$ cat src/rtl/ev_pred_pkg.sv
// Shared types, encodings and the saturating-count helper for the MicroEV20
// branch predictor.
package ev_pred_pkg;

    localparam int unsigned CNT_W  = 2;
    localparam int unsigned STAT_W = 16;

    typedef logic [CNT_W-1:0] cnt_t;

    typedef enum logic [1:0] {
        PT_NONE = 2'b00,
        PT_JZE  = 2'b01,
        PT_JNE  = 2'b10,
        PT_JCY  = 2'b11
    } pred_type_e;

    localparam cnt_t CNT_INIT = 2'b01;
    localparam cnt_t CNT_MAX  = 2'b11;
    localparam cnt_t CNT_MIN  = 2'b00;

    // Next value of a 2-bit saturating counter moved one step up or down.
    function automatic cnt_t sat_next(input cnt_t cnt, input logic up);
        cnt_t nxt;
        nxt = cnt;
        if (up) begin
            if (cnt != CNT_MAX) nxt = cnt + cnt_t'(1);
        end else begin
            if (cnt != CNT_MIN) nxt = cnt - cnt_t'(1);
        end
        return nxt;
    endfunction

endpackage

$ cat src/rtl/branch_predictor_if.sv
// Fetch / checker bus of the branch predictor.
// Optional statistics outputs are present only when BP_STATS_EN is defined.
interface branch_predictor_if
#(
    parameter int unsigned ADDR_W = 8
);
    logic              fetch_valid;
    logic [ADDR_W-1:0] fetch_addr;
    logic              fetch_is_branch;
    logic [1:0]        fetch_pred_type;
    logic              stall;
    logic              checked;
    logic              correct_pred;
    logic              incorrect_pred;
    logic              pred_taken;
    logic              last_pred;
    logic [1:0]        pred_type;
    logic              flush;
`ifdef BP_STATS_EN
    logic [15:0]       stat_checked;
    logic [15:0]       stat_mispred;
`endif

    modport master (
        output fetch_valid, fetch_addr, fetch_is_branch, fetch_pred_type,
        output stall, checked, correct_pred, incorrect_pred,
`ifdef BP_STATS_EN
        input  stat_checked, stat_mispred,
`endif
        input  pred_taken, last_pred, pred_type, flush
    );

    modport slave (
        input  fetch_valid, fetch_addr, fetch_is_branch, fetch_pred_type,
        input  stall, checked, correct_pred, incorrect_pred,
`ifdef BP_STATS_EN
        output stat_checked, stat_mispred,
`endif
        output pred_taken, last_pred, pred_type, flush
    );

endinterface

$ cat src/rtl/sat_counter2.sv
// 2-bit saturating up/down counter, one per prediction table entry.
module sat_counter2
    import ev_pred_pkg::*;
(
    input  logic clk,
    input  logic rst,
    input  logic en_i,
    input  logic up_i,
    output cnt_t cnt_o
);

    cnt_t cnt_q;
    cnt_t cnt_d;

    // Step the counter when enabled, saturating at both ends.
    always_comb begin
        cnt_d = cnt_q;
        if (en_i) cnt_d = sat_next(cnt_q, up_i);
    end

    // Counter register, synchronous reset to weakly-not-taken.
    always_ff @(posedge clk) begin
        if (rst) cnt_q <= CNT_INIT;
        else     cnt_q <= cnt_d;
    end

    assign cnt_o = cnt_q;

endmodule

$ cat src/rtl/branch_predictor.sv
// MicroEV20 conditional-jump predictor: counter table, shadow pipeline that
// carries each guess to execute, training and mispredict flush.
// Optional feature macro: BP_STATS_EN adds saturating training/flush counters.
module branch_predictor
    import ev_pred_pkg::*;
#(
    parameter int unsigned ADDR_W     = 8,
    parameter int unsigned IDX_W      = 4,
    parameter int unsigned PIPE_DEPTH = 2
) (
    input  logic              clk,
    input  logic              rst,
    branch_predictor_if.slave bus
);

    localparam int unsigned NUM_CNT = 2 ** IDX_W;
    localparam int unsigned LAST    = PIPE_DEPTH - 1;

    typedef struct packed {
        logic             valid;
        logic             trained;
        logic [IDX_W-1:0] idx;
        logic [1:0]       ptype;
        logic             pred;
    } shadow_t;

    shadow_t          sh_q [PIPE_DEPTH];
    shadow_t          sh_d [PIPE_DEPTH];
    shadow_t          load_c;
    cnt_t             cnt [NUM_CNT];
    cnt_t             rd_cnt;
    logic [IDX_W-1:0] fetch_idx;
    logic [IDX_W-1:0] train_idx;
    logic             train_c;
    logic             mispred_c;
    logic             pred_taken_c;
    logic             flush_q;
    logic             unused_addr_hi;

    assign fetch_idx      = bus.fetch_addr[IDX_W-1:0];
    assign unused_addr_hi = ^bus.fetch_addr[ADDR_W-1:IDX_W];
    assign train_idx      = sh_q[LAST].idx;

    // A verdict trains only a valid entry that has not already trained.
    assign train_c   = bus.checked & sh_q[LAST].valid & ~sh_q[LAST].trained;
    assign mispred_c = train_c & bus.incorrect_pred;

    for (genvar g = 0; g < NUM_CNT; g++) begin : g_cnt
        sat_counter2 u_cnt (
            .clk   (clk),
            .rst   (rst),
            .en_i  (train_c && (train_idx == IDX_W'(g))),
            .up_i  (bus.correct_pred),
            .cnt_o (cnt[g])
        );
    end

    // Table read with write-first bypass from the entry being trained.
    always_comb begin
        rd_cnt = cnt[fetch_idx];
        if (train_c && (train_idx == fetch_idx)) rd_cnt = sat_next(rd_cnt, bus.correct_pred);
        pred_taken_c = bus.fetch_is_branch & rd_cnt[CNT_W-1];
    end

    // Shadow pipeline next state: shift/hold, trained marking, squash on mispredict.
    always_comb begin
        load_c         = '0;
        load_c.valid   = bus.fetch_valid & bus.fetch_is_branch
                         & (bus.fetch_pred_type != PT_NONE) & ~flush_q;
        load_c.trained = 1'b0;
        load_c.idx     = fetch_idx;
        load_c.ptype   = bus.fetch_pred_type;
        load_c.pred    = pred_taken_c;
        sh_d = sh_q;
        if (!bus.stall) begin
            for (int i = int'(PIPE_DEPTH) - 1; i > 0; i--) sh_d[i] = sh_q[i-1];
            sh_d[0] = load_c;
        end else if (train_c) begin
            sh_d[LAST].trained = 1'b1;
        end
        if (mispred_c) begin
            for (int i = 0; i < int'(PIPE_DEPTH); i++) begin
                if (!bus.stall || (i != int'(LAST))) sh_d[i].valid = 1'b0;
            end
        end
    end

    // Shadow pipeline and flush registers.
    always_ff @(posedge clk) begin
        if (rst) begin
            for (int i = 0; i < int'(PIPE_DEPTH); i++) sh_q[i] <= '0;
            flush_q <= 1'b0;
        end else begin
            sh_q    <= sh_d;
            flush_q <= mispred_c;
        end
    end

    assign bus.pred_taken = pred_taken_c;
    assign bus.last_pred  = sh_q[LAST].valid & sh_q[LAST].pred;
    assign bus.pred_type  = sh_q[LAST].valid ? sh_q[LAST].ptype : PT_NONE;
    assign bus.flush      = flush_q;

`ifdef BP_STATS_EN
    logic [STAT_W-1:0] stat_checked_q;
    logic [STAT_W-1:0] stat_mispred_q;

    // Saturating event counters for training and flush events.
    always_ff @(posedge clk) begin
        if (rst) begin
            stat_checked_q <= '0;
            stat_mispred_q <= '0;
        end else begin
            if (train_c && (stat_checked_q != '1))   stat_checked_q <= stat_checked_q + STAT_W'(1);
            if (mispred_c && (stat_mispred_q != '1)) stat_mispred_q <= stat_mispred_q + STAT_W'(1);
        end
    end

    assign bus.stat_checked = stat_checked_q;
    assign bus.stat_mispred = stat_mispred_q;
`endif

endmodule

$ cat src/flat_wrapper.sv
// flat-port wrapper written by rule: the top's interface ports become plain ports
module branch_predictor_flat import ev_pred_pkg::*;
#(
    parameter int unsigned ADDR_W     = 8,
    parameter int unsigned IDX_W      = 4,
    parameter int unsigned PIPE_DEPTH = 2
)
  (clk, rst, bus_fetch_valid, bus_fetch_addr, bus_fetch_is_branch, bus_fetch_pred_type, bus_stall, bus_checked, bus_correct_pred, bus_incorrect_pred, bus_pred_taken, bus_last_pred, bus_pred_type, bus_flush);
  branch_predictor_if #(.ADDR_W(ADDR_W)) bus_i ();
  input  logic clk;
  input  logic rst;
  input wire logic [$bits(bus_i.fetch_valid)-1:0] bus_fetch_valid;
  input wire logic [$bits(bus_i.fetch_addr)-1:0] bus_fetch_addr;
  input wire logic [$bits(bus_i.fetch_is_branch)-1:0] bus_fetch_is_branch;
  input wire logic [$bits(bus_i.fetch_pred_type)-1:0] bus_fetch_pred_type;
  input wire logic [$bits(bus_i.stall)-1:0] bus_stall;
  input wire logic [$bits(bus_i.checked)-1:0] bus_checked;
  input wire logic [$bits(bus_i.correct_pred)-1:0] bus_correct_pred;
  input wire logic [$bits(bus_i.incorrect_pred)-1:0] bus_incorrect_pred;
  output wire logic [$bits(bus_i.pred_taken)-1:0] bus_pred_taken;
  output wire logic [$bits(bus_i.last_pred)-1:0] bus_last_pred;
  output wire logic [$bits(bus_i.pred_type)-1:0] bus_pred_type;
  output wire logic [$bits(bus_i.flush)-1:0] bus_flush;
  assign bus_i.fetch_valid = bus_fetch_valid;
  assign bus_i.fetch_addr = bus_fetch_addr;
  assign bus_i.fetch_is_branch = bus_fetch_is_branch;
  assign bus_i.fetch_pred_type = bus_fetch_pred_type;
  assign bus_i.stall = bus_stall;
  assign bus_i.checked = bus_checked;
  assign bus_i.correct_pred = bus_correct_pred;
  assign bus_i.incorrect_pred = bus_incorrect_pred;
  assign bus_pred_taken = bus_i.pred_taken;
  assign bus_last_pred = bus_i.last_pred;
  assign bus_pred_type = bus_i.pred_type;
  assign bus_flush = bus_i.flush;
  branch_predictor #(.ADDR_W(ADDR_W), .IDX_W(IDX_W), .PIPE_DEPTH(PIPE_DEPTH)) u_core (.clk(clk), .rst(rst), .bus(bus_i));
endmodule
$ cat config.mk
export PLATFORM = asap7
export DESIGN_NAME = branch_predictor_flat
export DESIGN_NICKNAME = d
export VERILOG_FILES = /design/src/rtl/ev_pred_pkg.sv /design/src/rtl/branch_predictor_if.sv /design/src/rtl/sat_counter2.sv /design/src/rtl/branch_predictor.sv /design/src/flat_wrapper.sv
export SDC_FILE = /design/constraint.sdc
export NUM_CORES = 1
export LEC_CHECK = 0
export BUFFER_PORTS_ARGS = -buffer_cell BUFx2_ASAP7_75t_R
export CORE_MARGIN = 1
export CORE_UTILIZATION = 45
export CORNER = WC
export CTS_BUF_LIST = BUFx8_ASAP7_75t_R
export DETAILED_ROUTE_END_ITERATION = 12
export HOLD_SLACK_MARGIN = 15.0
export MAX_ROUTING_LAYER = M5
export PLACE_DENSITY_LB_ADDON = 0.25
export SYNTH_ARGS = -nofsm -noshare
export SYNTH_HDL_FRONTEND = slang
export SYNTH_HIERARCHICAL = 1
export SYNTH_MINIMUM_KEEP_SIZE = 0
export SYNTH_SLANG_ARGS = --single-unit
$ cat constraint.sdc
# times in ps, capacitances in fF
create_clock -name clk -period 610 [get_ports clk]
set_clock_uncertainty 15 [all_clocks]
set_input_delay 91.5 -clock clk [delete_from_list [all_inputs] [get_ports clk]]
set_output_delay 91.5 -clock clk [all_outputs]
set_load 1 [all_outputs]
# ---- After elaboration in Yosys (flattened, before gate mapping)
# Index checks and enable logic that the tools add are counted.
# Widths: inputs -> output; s select.
dict set report word_totals {
  regBits 50
  input_bits 18
  out_inout_bits 5
  elab_cells 252
}
dict set report classes {
  n_addsub 34
  magnitude_cmp 1
  n_eq_ne 50
  muxes 61
  n_bitwise 11
  reduce_logical 69
}
# op count
set ops {}
lappend ops {{$mux 2} 55}
lappend ops {{$reduce_bool 2->1} 34}
lappend ops {{$reduce_and 3->1} 16}
lappend ops {{$add 2x1->2 const B} 17}
lappend ops {{$ne 2x1->1 const B} 17}
lappend ops {{$ne 2x2->1 const B} 17}
lappend ops {{$sub 2x1->2 const B} 17}
lappend ops {{$eq 4x4->1 const B} 8}
lappend ops {{$logic_and 1x1->1} 17}
lappend ops {{$eq 4x3->1 const B} 4}
lappend ops {{$and 1x1->1} 8}
lappend ops {{$bmux 2 s4} 1}
lappend ops {{$eq 4x2->1 const B} 2}
lappend ops {{$ge 5x5->1 const B} 1}
lappend ops {{$mux 1} 5}
lappend ops {{$not 4->5} 1}
lappend ops {{$eq 4x1->1 const B} 1}
lappend ops {{$eq 4x4->1} 1}
lappend ops {{$logic_not 4->1} 1}
lappend ops {{$not 1->1} 2}
lappend ops {{$reduce_or 2->1} 1}

# ---- Depth between registers and ports, before layout
# Gate-level depths: netlist (run 1).
dict set report logic_depth {
  word_depth 9
  ltp_mapped 9
}

# ---- By module
# Netlist (run 1), hierarchy kept.
# module instances cells_each area_each_um2 seq_area_each_um2
set by_module_without_submodules {}
lappend by_module_without_submodules {sat_counter2 16 15 1.706 0.583}
lappend by_module_without_submodules {branch_predictor 1 197 20.806 5.249}

# ---- Least setup slack after synthesis (run 1)
# No wires, ideal clock.
dict set report synth_timing {
  path_type {register -> register}
  from {reg u_core/sh_q[8] (netlist bit)}
  to {reg u_core.g_cnt[12].u_cnt.cnt_q[0]}
  arrival_ps 436.1
  path_slack_ps 149.7
  path_stages_with_launch 10
  period_less_slack_ps 460.3
  cell_sequence {DFFHQNx1 -> INVx1 -> AND3x1 -> INVx1 -> OR3x1 -> INVx1 -> AND3x1 -> AOI21x1 -> AO21x1 -> AO21x2}
}
dict set report synth_between {
  elab_chain_cells 4
}
# item line
set synth_rtl {}
lappend synth_rtl {{from (decl)} branch_predictor.sv:27} ;# shadow_t sh_q [PIPE_DEPTH];
lappend synth_rtl {{from (signal assigned)} branch_predictor.sv:94} ;# sh_q <= sh_d;
lappend synth_rtl {{$and 1x1->1 (2 in a row)} branch_predictor.sv:45} ;# assign train_c = bus.checked & sh_q[LAST].valid & ~sh_q[LAST].trained;
lappend synth_rtl {{$logic_and 1x1->1} branch_predictor.sv:52} ;# .en_i (train_c && (train_idx == IDX_W'(g))),
lappend synth_rtl {{$reduce_and 3->1 (no line)} n/a}
lappend synth_rtl {{to (signal assigned)} sat_counter2.sv:24} ;# else cnt_q <= cnt_d;
lappend synth_rtl {{to (decl)} sat_counter2.sv:12} ;# cnt_t cnt_q;
# Every way passes these cells.
# A chain may end at the register's enable or synchronous reset.

# ---- Final worst setup path (run 1)
dict set report layout_timing {
  from {reg u_core/sh_q[8] (netlist bit)}
  to {out bus_pred_taken}
}
dict set report layout_between {
  elab_chain_cells 5
}
# item line
set layout_rtl {}
lappend layout_rtl {{$and 1x1->1 (2 in a row)} branch_predictor.sv:45}
lappend layout_rtl {{$logic_and 1x1->1} branch_predictor.sv:61} ;# if (train_c && (train_idx == fetch_idx)) rd_cnt = sat_next(rd_cnt, bus.correct_pred);
lappend layout_rtl {{$mux 2} branch_predictor.sv:61}
lappend layout_rtl {{$and 1x1->1} branch_predictor.sv:62} ;# pred_taken_c = bus.fetch_is_branch & rd_cnt[CNT_W-1];
lappend layout_rtl {{to (decl)} flat_wrapper.sv:20} ;# output wire logic [$bits(bus_i.pred_taken)-1:0] bus_pred_taken;
# Every way passes these cells.

==> out/qor.json, run 1 <==
{
  "tritoncts": {"value": "built"},
  "period_minus_slack": {"value": 576, "unit": "ps"},
  "vdd_drop_max": {"value": 1220, "unit": "uV"},
  "maxSlewHeadroom": {"value": 29.0, "unit": "%"},
  "setup_bufs_post_cts": {"value": 0},
  "synth-warning-count": {"value": 49},
  "place_inst": {"value": 512},
  "cts_inserted_buffers": {"value": 5},
  "timing.critical_path.from_type": {"value": "flop"},
  "areal_power_density_over_the_cells": {"value": 3240, "unit": "mW/mm^2"},
  "die_height": {"value": 12.3, "unit": "um"},
  "syn_area": {"value": 48.1, "unit": "sq um"},
  "fraction_of_final_layout_cells_sized_beyond_drive_strength_1": {"value": 22.9, "unit": "%"},
  "worstPathRequired": {"value": 503, "unit": "ps"},
  "fmax": {"value": 1730, "unit": "MHz"},
  "holdCritPathClass": {"value": "in2reg"},
  "detailroute.via_count": {"value": 3379},
  "place.gp.congestion": {"value": 0.584},
  "post_synth_top_area_share": {"value": 30.3, "unit": "%"},
  "yosysSeqAreaShare": {"value": 30.3, "unit": "%"},
  "cts_max_level": {"value": 2},
  "synthArstFlopShare": {"value": 0, "unit": "%"},
  "antennaDiodeCount": {"value": 0},
  "drtPass1Iterations": {"value": 4},
  "endpoint_kind": {"value": "primary output"},
  "total_power": {"value": 0.000168, "unit": "W"},
  "slew_viol_final": {"value": 0},
  "timing.final.hold_violations": {"value": 0},
  "grt_setup_unrepaired": {"value": "no"},
  "wire_per_inst": {"value": 1.54, "unit": "um"},
  "setup_viol": {"value": 0},
  "cts.hold.buffers_added": {"value": 0},
  "m3_usage": {"value": 13.6, "unit": "%"},
  "floorplan.initialDensity": {"value": 46.9, "unit": "%"},
  "final_util": {"value": 50.5, "unit": "%"},
  "worst_slew_pin_slew": {"value": 227, "unit": "ps"},
  "critPathArrivalTime": {"value": 470, "unit": "ps"},
  "path_max_fanout": {"value": 8},
  "cts.reportedPaths.clkPinSlew": {"value": 31, "unit": "ps"},
  "detail_route.iter0.violations": {"value": 95},
  "wirelength_routed": {"value": 803, "unit": "um"},
  "fin_setup_tns": {"value": 0, "unit": "ps"},
  "synth.lib_cells_used.distinct": {"value": 27},
  "layout.nets": {"value": 463},
  "grt_util_all_layers": {"value": 8.72, "unit": "%"},
  "worstSkewPairLatency": {"value": 71, "unit": "ps"},
  "core_area": {"value": 102, "unit": "sq um"},
  "grt_start_max_net_pins": {"value": 33},
  "run_status": {"value": "finished clean"},
  "instances_no_fill": {"value": 520},
  "timing_worst_setup_path_type": {"value": "reg2out"},
  "drt-vias-per-instance": {"value": 6.50},
  "fin_crit_sh": {"value": 94.5, "unit": "%"},
  "grt.overflow.total": {"value": 0},
  "postSynthNetCount": {"value": 455},
  "leakagePower": {"value": 635, "unit": "nW"},
  "gr-usage-m4": {"value": 1.27, "unit": "%"},
  "netlist_top_cells_count": {"value": "AO21x1_ASAP7_75t_R, INVx1_ASAP7_75t_R, NAND2x1_ASAP7_75t_R, DFFHQNx1_ASAP7_75t_R, AOI21x1_ASAP7_75t_R"},
  "max_cap_viol_count": {"value": 0},
  "post_cts_resize_count": {"value": 0},
  "avgSynthCellArea": {"value": 0.110, "unit": "sq um"},
  "post-synth-top-area-cell": {"value": "DFFHQNx1_ASAP7_75t_R"},
  "boundaryPins": {"value": 23},
  "post_synth_main_area_contributors": {"value": "DFFHQNx1_ASAP7_75t_R, AO21x1_ASAP7_75t_R, NAND2x1_ASAP7_75t_R"},
  "dieArea": {"value": 152, "unit": "sq um"},
  "area.growth.synth_to_final": {"value": 7.58, "unit": "%"},
  "die_width": {"value": 12.3, "unit": "um"},
  "grt_pass1_vias": {"value": 3160},
  "antenna_left": {"value": 0},
  "std_cell_rows": {"value": 37},
  "grt_pass1_wl": {"value": 1.37, "unit": "mm"},
  "grt_busiest_layer": {"value": "M2"},
  "dp_hpwl": {"value": 590, "unit": "um"},
  "yosysMostFrequentCell": {"value": "AO21x1_ASAP7_75t_R"},
  "postSynthCellCount": {"value": 437},
  "globalRoutem2Util": {"value": 15.9, "unit": "%"},
  "clkSinkCount": {"value": 50},
  "cts_max_path_buffers": {"value": 2},
  "ys_seq_elements": {"value": 50},
  "io_buffer_count": {"value": 18},
  "drc": {"value": 0},
  "cts_root_buffer": {"value": "BUFx8_ASAP7_75t_R"},
  "synthFlopType": {"value": "DFFHQNx1_ASAP7_75t_R"}
}
[state kept, by name, indices dropped and copies added (netlist names)]
| name | cells |
|---|---|
| u_core/bus.flush | 1 |
| u_core/g_cnt.u_cnt/cnt_o | 32 |
| u_core/sh_q | 13 |
| u_core/train_idx | 4 |
[power by group]
group          switching [W]  leakage [nW]  internal, W
combinational      0.0000153           467    0.0000128
sequential        0.00000308           146    0.0000817
clock              0.0000293          22.1    0.0000248
total              0.0000478           635     0.000119
[cells in the final DEF, fill, tap and decap left out]
cell type	n
AND2x2_ASAP7_75t_R	4
AND3x1_ASAP7_75t_R	21
AND3x2_ASAP7_75t_R	1
AND4x1_ASAP7_75t_R	2
AND5x1_ASAP7_75t_R	1
AO21x1_ASAP7_75t_R	76
AO21x2_ASAP7_75t_R	16
AO221x1_ASAP7_75t_R	4
AO22x1_ASAP7_75t_R	1
AO33x2_ASAP7_75t_R	1
AOI21x1_ASAP7_75t_R	32
BUFx2_ASAP7_75t_R	21
BUFx3_ASAP7_75t_R	1
BUFx6f_ASAP7_75t_R	2
BUFx8_ASAP7_75t_R	5
CKINVDCx5p33_ASAP7_75t_R	2
DFFHQNx1_ASAP7_75t_R	50
INVx1_ASAP7_75t_R	70
INVx4_ASAP7_75t_R	16
INVx5_ASAP7_75t_R	1
NAND2x1_ASAP7_75t_R	66
NOR2x1_ASAP7_75t_R	15
OA211x2_ASAP7_75t_R	21
OA21x2_ASAP7_75t_R	5
OAI22x1_ASAP7_75t_R	2
OR2x2_ASAP7_75t_R	4
OR3x1_ASAP7_75t_R	2
XOR2x1_ASAP7_75t_R	2
XOR2x2_ASAP7_75t_R	2
[per-stage QoR]
| stage | setup slack (ps) | cell area [sq um] | hold WS, ps |
|---|---|---|---|
| floorplan | 150 | 48.1 | 67.8 |
| global placement | 62.0 | 50.1 | 88.5 |
| detailed placement | 59.7 | 50.1 | 88.7 |
| CTS | 30.5 | 51.7 | 28.9 |
| global route | 15.6 | 51.7 | 27.6 |
| finish | 33.6 | 51.7 | 30.2 |
[final timing paths]
check                                 startpoint                               to  slack, ps  cells past startpoint
hold reg to reg   u_core/g_cnt[6].u_cnt/cnt_o[1]   u_core/g_cnt[6].u_cnt/cnt_o[1]         90                      2
setup / recovery                  u_core/sh_q[8]                   bus_pred_taken         34                      6
hold / removal                bus_incorrect_pred                 u_core/bus.flush         30                      2
setup reg to reg                  u_core/sh_q[8]  u_core/g_cnt[13].u_cnt/cnt_o[1]        100                      9
[cell families (layout without fill, tap and decap cells)]
group / Yosys count / in the layout / share of synthesized area (%)
compound gates: 158 / 158 / 33.5
xor+xnor: 4 / 4 / 1.39
buf+inv: 109 / 118 / 13.5
flops: 50 / 50 / 30.3
simple gates: 116 / 116 / 21.2
[area by class of cell]
cell class	count	area, sq um
Fill cell	558	50.8
Sequential cell	50	14.6
Tap cell	74	2.16
Clock buffer	5	0.875
Multi-Input combinational cell	278	27.0
Clock inverter	3	0.744
Timing Repair Buffer	24	1.91
Inverter	86	4.46
[worst max-delay path: stages (launching register included)]
cell and delay (ps):
DFFHQNx1_ASAP7_75t_R 105, INVx1_ASAP7_75t_R 35, AND3x1_ASAP7_75t_R 78, AND5x1_ASAP7_75t_R 72
AO21x1_ASAP7_75t_R 34, AND3x2_ASAP7_75t_R 43, BUFx2_ASAP7_75t_R 28
[layer usage]
metal | wire, um | vias to the layer above
M1 | - | 1437
M2 | 359 | 1819
M3 | 391 | 104
M4 | 34 | 19
M5 | 18 | 0
M6 | 0 | 0
M7 | 0 | -
(Power assumes the default switching activity.)
==> inputs of run 2 (changes only) <==
Clock period 610 ps to 680 ps, I/O delays scaled along.
==> out/qor.json, run 2 (synthesized netlist as in run 1, its figures left out) <==
{
  "run_status": {"value": "finished clean", "change": "unchanged"},
  "leakagePower": {"value": 633, "unit": "nW", "change": "was 635 nW"},
  "flip_flop_count_of_the_largest_register_all_copies_and_words_added": {"value": 32, "change": "unchanged"},
  "grt_pass1_wl": {"value": 1.38, "unit": "mm", "change": "was 1.37 mm"},
  "areal_power_density_over_the_cells": {"value": 2920, "unit": "mW/mm^2", "change": "was 3240 mW/mm^2"},
  "grt_util_all_layers": {"value": 8.86, "unit": "%", "change": "was 8.72%"},
  "fraction_of_final_layout_cells_sized_beyond_drive_strength_1": {"value": 22.7, "unit": "%", "change": "was 22.9%"},
  "setup_viol": {"value": 0, "change": "unchanged"},
  "cts_max_path_buffers": {"value": 2, "change": "unchanged"},
  "total_power": {"value": 0.000151, "unit": "W", "change": "was 0.000168 W"},
  "timing_worst_setup_path_type": {"value": "reg2out", "change": "unchanged"},
  "grt.overflow.total": {"value": 0, "change": "unchanged"},
  "max_cap_viol_count": {"value": 0, "change": "unchanged"},
  "fin_setup_tns": {"value": 0, "unit": "ps", "change": "unchanged"},
  "worstSetupEndpoint": {"value": "bus_pred_taken", "change": "unchanged"},
  "cts.reportedPaths.clkPinSlew": {"value": 31, "unit": "ps", "change": "about the same"},
  "dieArea": {"value": 152, "unit": "sq um", "change": "unchanged"},
  "wire_per_inst": {"value": 1.56, "unit": "um", "change": "was 1.54 um"},
  "setup_bufs_post_cts": {"value": 0, "change": "unchanged"},
  "area.growth.synth_to_final": {"value": 7.31, "unit": "%", "change": "was 7.58%"},
  "dr_wl_m4": {"value": 42, "unit": "um", "change": "was 34 um"},
  "layout.nets": {"value": 462, "change": "was 463"},
  "cts_max_level": {"value": 2, "change": "unchanged"},
  "route.m3.wl": {"value": 405, "unit": "um", "change": "was 391 um"},
  "fin_crit_sh": {"value": 88.0, "unit": "%"},
  "placedInstanceArea": {"value": 50.0, "unit": "sq um", "change": "was 50.1 sq um"},
  "period_minus_slack": {"value": 598, "unit": "ps"},
  "fmax": {"value": 1670, "unit": "MHz"},
  "slew_viol_final": {"value": 0, "change": "unchanged"},
  "holdCritPathClass": {"value": "in2reg", "change": "unchanged"},
  "clkSinkCount": {"value": 50, "change": "unchanged"},
  "timing.rr.end": {"value": "u_core/g_cnt[13].u_cnt/cnt_o[0]", "change": "was u_core/g_cnt[13].u_cnt/cnt_o[1]"},
  "worstSkewPairLatency": {"value": 72, "unit": "ps", "change": "was 71 ps"},
  "path_max_fanout": {"value": 12, "change": "was 8"},
  "timing.final.hold_violations": {"value": 0, "change": "unchanged"},
  "timing.reg2reg.worst_path_depth": {"value": 9, "change": "unchanged"},
  "vdd_drop_max": {"value": 1610, "unit": "uV", "change": "was 1220 uV"},
  "core_area": {"value": 102, "unit": "sq um", "change": "unchanged"},
  "drc": {"value": 0, "change": "unchanged"},
  "tritoncts": {"value": "built", "change": "unchanged"},
  "most_common_library_cell_in_the_layout_ignoring_fill_and_taps": {"value": "AO21x1_ASAP7_75t_R", "change": "unchanged"},
  "cts.hold.buffers_added": {"value": 0, "change": "unchanged"},
  "antenna_left": {"value": 0, "change": "unchanged"},
  "antennaDiodeCount": {"value": 0, "change": "unchanged"},
  "worst_slew_pin_slew": {"value": 175, "unit": "ps", "change": "was 227 ps"},
  "io_buffer_count": {"value": 18, "change": "unchanged"},
  "postLayoutCellArea": {"value": 51.6, "unit": "sq um", "change": "was 51.7 sq um"},
  "floorplan.initialDensity": {"value": 46.9, "unit": "%", "change": "unchanged"},
  "r2r_slack": {"value": 172, "unit": "ps", "change": "was 100 ps"},
  "detailroute.via_count": {"value": 3345, "change": "was 3379"},
  "drtPass1Iterations": {"value": 4, "change": "unchanged"},
  "dp_hpwl": {"value": 596, "unit": "um", "change": "was 590 um"},
  "cts_root_buffer": {"value": "BUFx8_ASAP7_75t_R", "change": "unchanged"},
  "endpoint_kind": {"value": "primary output", "change": "unchanged"},
  "routedLengthm2": {"value": 345, "unit": "um", "change": "was 359 um"},
  "die_width": {"value": 12.3, "unit": "um", "change": "unchanged"},
  "boundaryPins": {"value": 23, "change": "unchanged"},
  "place.gp.congestion": {"value": 0.588, "change": "was 0.584"},
  "layout_common_cells": {"value": "AO21x1_ASAP7_75t_R, INVx1_ASAP7_75t_R, NAND2x1_ASAP7_75t_R, DFFHQNx1_ASAP7_75t_R, AOI21x1_ASAP7_75t_R", "change": "unchanged"},
  "grt_start_max_net_pins": {"value": 33, "change": "unchanged"},
  "timing.critical_path.from_type": {"value": "flop", "change": "unchanged"},
  "die_height": {"value": 12.3, "unit": "um", "change": "unchanged"},
  "post_cts_resize_count": {"value": 0, "change": "unchanged"},
  "critPathArrivalTime": {"value": 481, "unit": "ps", "change": "was 470 ps"},
  "std_cell_rows": {"value": 37, "change": "unchanged"},
  "grt_pass1_vias": {"value": 3175, "change": "was 3160"},
  "worstPathRequired": {"value": 563, "unit": "ps", "change": "was 503 ps"},
  "timing.rr.start": {"value": "u_core/sh_q[8]", "change": "unchanged"},
  "drt-vias-per-instance": {"value": 6.45, "change": "was 6.50"},
  "detail_route.iter0.violations": {"value": 86, "change": "was 95"},
  "cts_inserted_buffers": {"value": 5, "change": "unchanged"},
  "crit_start": {"value": "u_core/train_idx[1]", "change": "was u_core/sh_q[8]"},
  "final_util": {"value": 50.4, "unit": "%", "change": "was 50.5%"},
  "grt_setup_unrepaired": {"value": "no", "change": "unchanged"},
  "wirelength_routed": {"value": 812, "unit": "um", "change": "was 803 um"},
  "maxSlewHeadroom": {"value": 45.3, "unit": "%", "change": "was 29.0%"}
}
## run 2: worst min path at each step
stage | start | endpoint | slack (ps) | cells past startpoint
3_5_place_dp | u_core/g_cnt[5].u_cnt/cnt_o[1] | u_core/g_cnt[5].u_cnt/cnt_o[1] | 89 | 2
5_1_grt | bus_incorrect_pred | u_core/bus.flush | 36 | 2
2_1_floorplan | rst | u_core/g_cnt[0].u_cnt/cnt_o[1] | 78 | 1
4_1_cts | bus_incorrect_pred | u_core/bus.flush | 39 | 2
6_report | bus_incorrect_pred | u_core/bus.flush | 40 | 2
3_3_place_gp | u_core/g_cnt[7].u_cnt/cnt_o[1] | u_core/g_cnt[7].u_cnt/cnt_o[1] | 88 | 2
## run 2: layout make-up
cell class	instances	area, sq um
clock buffers	5	0.875
clock inverters	3	0.744
fillers	543	50.9
inverters	86	4.46
multi-input cells	278	27.0
flip-flops and latches	50	14.6
well taps	74	2.16
repair buffers	23	1.78
## run 2: per-stage QoR
stage / instances / worst slack (ps) / hold slack [ps]
detailed placement: 511 / 94.1 / 89.5
finish: 519 / 81.5 / 40.1
global placement: 511 / 95.1 / 88.4
floorplan: 437 / 203 / 78.3
global route: 519 / 69.4 / 36.4
CTS: 519 / 83.2 / 38.7
## run 2: report_power, final
part | total, W | internal [W] | switching [W]
Combinational | 0.0000252 | 0.0000113 | 0.0000134
Sequential | 0.0000765 | 0.0000732 | 0.00000308
Clock | 0.0000490 | 0.0000223 | 0.0000267
Total | 0.000151 | 0.000107 | 0.0000432
## run 2: critical path, stage by stage (launching register included)
cell and delay, ps:
DFFHQNx1_ASAP7_75t_R 139, XOR2x2_ASAP7_75t_R 73, AND4x1_ASAP7_75t_R 46, AND3x1_ASAP7_75t_R 37
INVx1_ASAP7_75t_R 13, AO21x1_ASAP7_75t_R 39, AND3x2_ASAP7_75t_R 32, BUFx2_ASAP7_75t_R 29
## run 2: per-layer routing
metal  vias to the layer above  GRT usage [%]  part of all wire (%)
M7                           -              -                     0
M6                           0              -                     0
M5                           0           1.50                   2.5
M4                          29           1.77                   5.2
M3                         115           14.2                    50
M2                        1765           15.4                    42
M1                        1436              -                     -
==> inputs of run 3 (changes only) <==
Settings changed: PLACE_DENSITY set to 0.74, PLACE_DENSITY_LB_ADDON 0.25 to not set.
==> out/qor.json, run 3 (synthesized netlist as in run 1, its figures left out) <==
{
  "run_status": {"value": "finished clean", "change": "unchanged"},
  "area.growth.synth_to_final": {"value": 7.03, "unit": "%", "change": "was 7.31%"},
  "cts.hold.buffers_added": {"value": 0, "change": "unchanged"},
  "timing.final.hold_violations": {"value": 0, "change": "unchanged"},
  "fmax": {"value": 1680, "unit": "MHz", "change": "was 1670 MHz"},
  "cts.reportedPaths.clkPinSlew": {"value": 32, "unit": "ps", "change": "was 31 ps"},
  "vdd_drop_max": {"value": 1390, "unit": "uV", "change": "was 1610 uV"},
  "instances_no_fill": {"value": 520, "change": "was 519"},
  "antenna_left": {"value": 0, "change": "unchanged"},
  "grt_pass1_wl": {"value": 1.33, "unit": "mm", "change": "was 1.38 mm"},
  "slew_viol_final": {"value": 0, "change": "unchanged"},
  "route.m3.wl": {"value": 405, "unit": "um", "change": "unchanged"},
  "place_inst": {"value": 512, "change": "was 511"},
  "drt-vias-per-instance": {"value": 6.59, "change": "was 6.45"},
  "place.gp.congestion": {"value": 0.581, "change": "was 0.588"},
  "post_cts_resize_count": {"value": 0, "change": "unchanged"},
  "maxSlewHeadroom": {"value": 28.7, "unit": "%", "change": "was 45.3%"},
  "period_minus_slack": {"value": 595, "unit": "ps", "change": "was 598 ps"},
  "std_cell_rows": {"value": 37, "change": "unchanged"},
  "areal_power_density_over_the_cells": {"value": 2940, "unit": "mW/mm^2", "change": "was 2920 mW/mm^2"},
  "setup_viol": {"value": 0, "change": "unchanged"},
  "grt_setup_unrepaired": {"value": "no", "change": "unchanged"},
  "cp_slowest_stage_delay": {"value": 106, "unit": "ps", "change": "was 139 ps"},
  "layout_common_cells": {"value": "AO21x1_ASAP7_75t_R, INVx1_ASAP7_75t_R, NAND2x1_ASAP7_75t_R, DFFHQNx1_ASAP7_75t_R, AOI21x1_ASAP7_75t_R", "change": "unchanged"},
  "leakagePower": {"value": 633, "unit": "nW", "change": "about the same"},
  "grt.overflow.total": {"value": 0, "change": "unchanged"},
  "antennaDiodeCount": {"value": 0, "change": "unchanged"},
  "wire_per_inst": {"value": 1.55, "unit": "um", "change": "was 1.56 um"},
  "fin_crit_sh": {"value": 87.5, "unit": "%", "change": "was 88.0%"},
  "cts_inserted_buffers": {"value": 5, "change": "unchanged"},
  "worst_slew_pin_slew": {"value": 228, "unit": "ps", "change": "was 175 ps"},
  "grt_util_all_layers": {"value": 8.46, "unit": "%", "change": "was 8.86%"},
  "worstPathRequired": {"value": 563, "unit": "ps", "change": "about the same"},
  "path_cells": {"value": "INVx1 -> AND3x1 -> AND5x1 -> AO21x1 -> AND3x2 -> BUFx2", "change": "was XOR2x2 -> AND4x1 -> AND3x1 -> INVx1 -> AO21x1 -> AND3x2 -> BUFx2"},
  "drtPass1Iterations": {"value": 3, "change": "was 4"},
  "clkSinkCount": {"value": 50, "change": "unchanged"},
  "dieArea": {"value": 152, "unit": "sq um", "change": "unchanged"},
  "cts_root_buffer": {"value": "BUFx8_ASAP7_75t_R", "change": "unchanged"},
  "io_buffer_count": {"value": 18, "change": "unchanged"},
  "cts_max_path_buffers": {"value": 2, "change": "unchanged"},
  "routedLengthm2": {"value": 332, "unit": "um", "change": "was 345 um"},
  "core_area": {"value": 102, "unit": "sq um", "change": "unchanged"},
  "detailroute.via_count": {"value": 3429, "change": "was 3345"},
  "die_width": {"value": 12.3, "unit": "um", "change": "unchanged"},
  "holdCritPathClass": {"value": "in2reg", "change": "unchanged"},
  "timing_worst_setup_path_type": {"value": "reg2out", "change": "unchanged"},
  "max_cap_viol_count": {"value": 0, "change": "unchanged"},
  "fraction_of_final_layout_cells_sized_beyond_drive_strength_1": {"value": 22.9, "unit": "%", "change": "was 22.7%"},
  "dr_wl_m4": {"value": 44, "unit": "um", "change": "was 42 um"},
  "worst_hold_margin": {"value": 39.5, "unit": "ps", "change": "was 40.1 ps"},
  "fin_setup_tns": {"value": 0, "unit": "ps", "change": "unchanged"},
  "wirelength_routed": {"value": 805, "unit": "um", "change": "was 812 um"},
  "endpoint_kind": {"value": "primary output", "change": "unchanged"},
  "tritoncts": {"value": "built", "change": "unchanged"},
  "timing.critical_path.slowest_stage_cell": {"value": "DFFHQNx1_ASAP7_75t_R", "change": "unchanged"},
  "detail_route.iter0.violations": {"value": 42, "change": "was 86"},
  "worstSkewPairLatency": {"value": 72, "unit": "ps", "change": "about the same"},
  "critPathArrivalTime": {"value": 478, "unit": "ps", "change": "was 481 ps"},
  "path_max_fanout": {"value": 8, "change": "was 12"},
  "dp_hpwl": {"value": 586, "unit": "um", "change": "was 596 um"},
  "boundaryPins": {"value": 23, "change": "unchanged"},
  "die_height": {"value": 12.3, "unit": "um", "change": "unchanged"},
  "flip_flop_count_of_the_largest_register_all_copies_and_words_added": {"value": 32, "change": "unchanged"},
  "floorplan.initialDensity": {"value": 46.9, "unit": "%", "change": "unchanged"},
  "cts_max_level": {"value": 2, "change": "unchanged"},
  "grt_start_max_net_pins": {"value": 33, "change": "unchanged"},
  "drc": {"value": 0, "change": "unchanged"},
  "grt_pass1_vias": {"value": 3216, "change": "was 3175"},
  "most_common_library_cell_in_the_layout_ignoring_fill_and_taps": {"value": "AO21x1_ASAP7_75t_R", "change": "unchanged"},
  "setup_bufs_post_cts": {"value": 0, "change": "unchanged"},
  "timing.critical_path.from_type": {"value": "flop", "change": "unchanged"},
  "layout.nets": {"value": 463, "change": "was 462"}
}
-- run 3: changes by cell type in the layout (fill, tap and decap cells not counted) --
cell / delta
BUFx2_ASAP7_75t_R: +3
BUFx3_ASAP7_75t_R: -2
CKINVDCx5p33_ASAP7_75t_R: -2
CKINVDCx6p67_ASAP7_75t_R: +1
INVx6_ASAP7_75t_R: +1
-- run 3: worst max-delay path, delay by kind of cell (launching register included) --
family                 cells  cell delay (ps)
AND/OR/NAND/NOR            3              198
AO/OA/AOI/OAI              1               36
flip-flops                 1              106
buffers and inverters      2               64
-- run 3: report_power, final --
part | switching [W] | internal, W | leakage (nW) | total (W)
clock | 0.0000269 | 0.0000226 | 22.8 | 0.0000495
combinational | 0.0000134 | 0.0000113 | 465 | 0.0000252
sequential | 0.00000313 | 0.0000732 | 146 | 0.0000765
total | 0.0000435 | 0.000107 | 633 | 0.000151
-- run 3: layer usage --
layer | part of all wire (%) | GRT usage, % | vias to the layer above
M6 | 0 | - | 0
M7 | 0 | - | -
M2 | 41 | 14.2 | 1843
M3 | 50 | 14.0 | 127
M1 | - | - | 1438
M4 | 5.5 | 1.51 | 21
M5 | 2.7 | 1.56 | 0
-- run 3: area by class of cell --
type,instances,area (sq um)
Timing Repair Buffer,24,1.82
Fill cell,540,51.0
Tap cell,74,2.16
Inverter,86,4.46
Clock buffer,5,0.875
Clock inverter,3,0.569
Sequential cell,50,14.6
Multi-Input combinational cell,278,27.0
-- run 3: final timing paths --
| path | endpoint | cells after the start | startpoint | slack (ps) |
|---|---|---|---|---|
| worst max-delay path | bus_pred_taken | 6 | u_core/sh_q[8] | 85 |
| worst min-delay path | u_core/bus.flush | 2 | bus_incorrect_pred | 40 |
| worst max register to register | u_core/g_cnt[14].u_cnt/cnt_o[1] | 9 | u_core/sh_q[8] | 164 |
| worst min register to register | u_core/g_cnt[14].u_cnt/cnt_o[1] | 2 | u_core/g_cnt[14].u_cnt/cnt_o[1] | 88 |
-- run 3: metrics by stage --
| step | area (sq um) | setup WS, ps | total power [W] | util, % |
|---|---|---|---|---|
| global placement | 50.0 | 98.0 | 0.000104 | 48.8 |
| floorplan | 48.1 | 203 | 0.000100 | - |
| global route | 51.5 | 66.9 | 0.000156 | 50.2 |
| detailed placement | 50.0 | 94.9 | 0.000104 | 48.8 |
| finish | 51.5 | 85.1 | 0.000151 | 50.2 |
| CTS | 51.5 | 86.2 | 0.000152 | 50.2 |
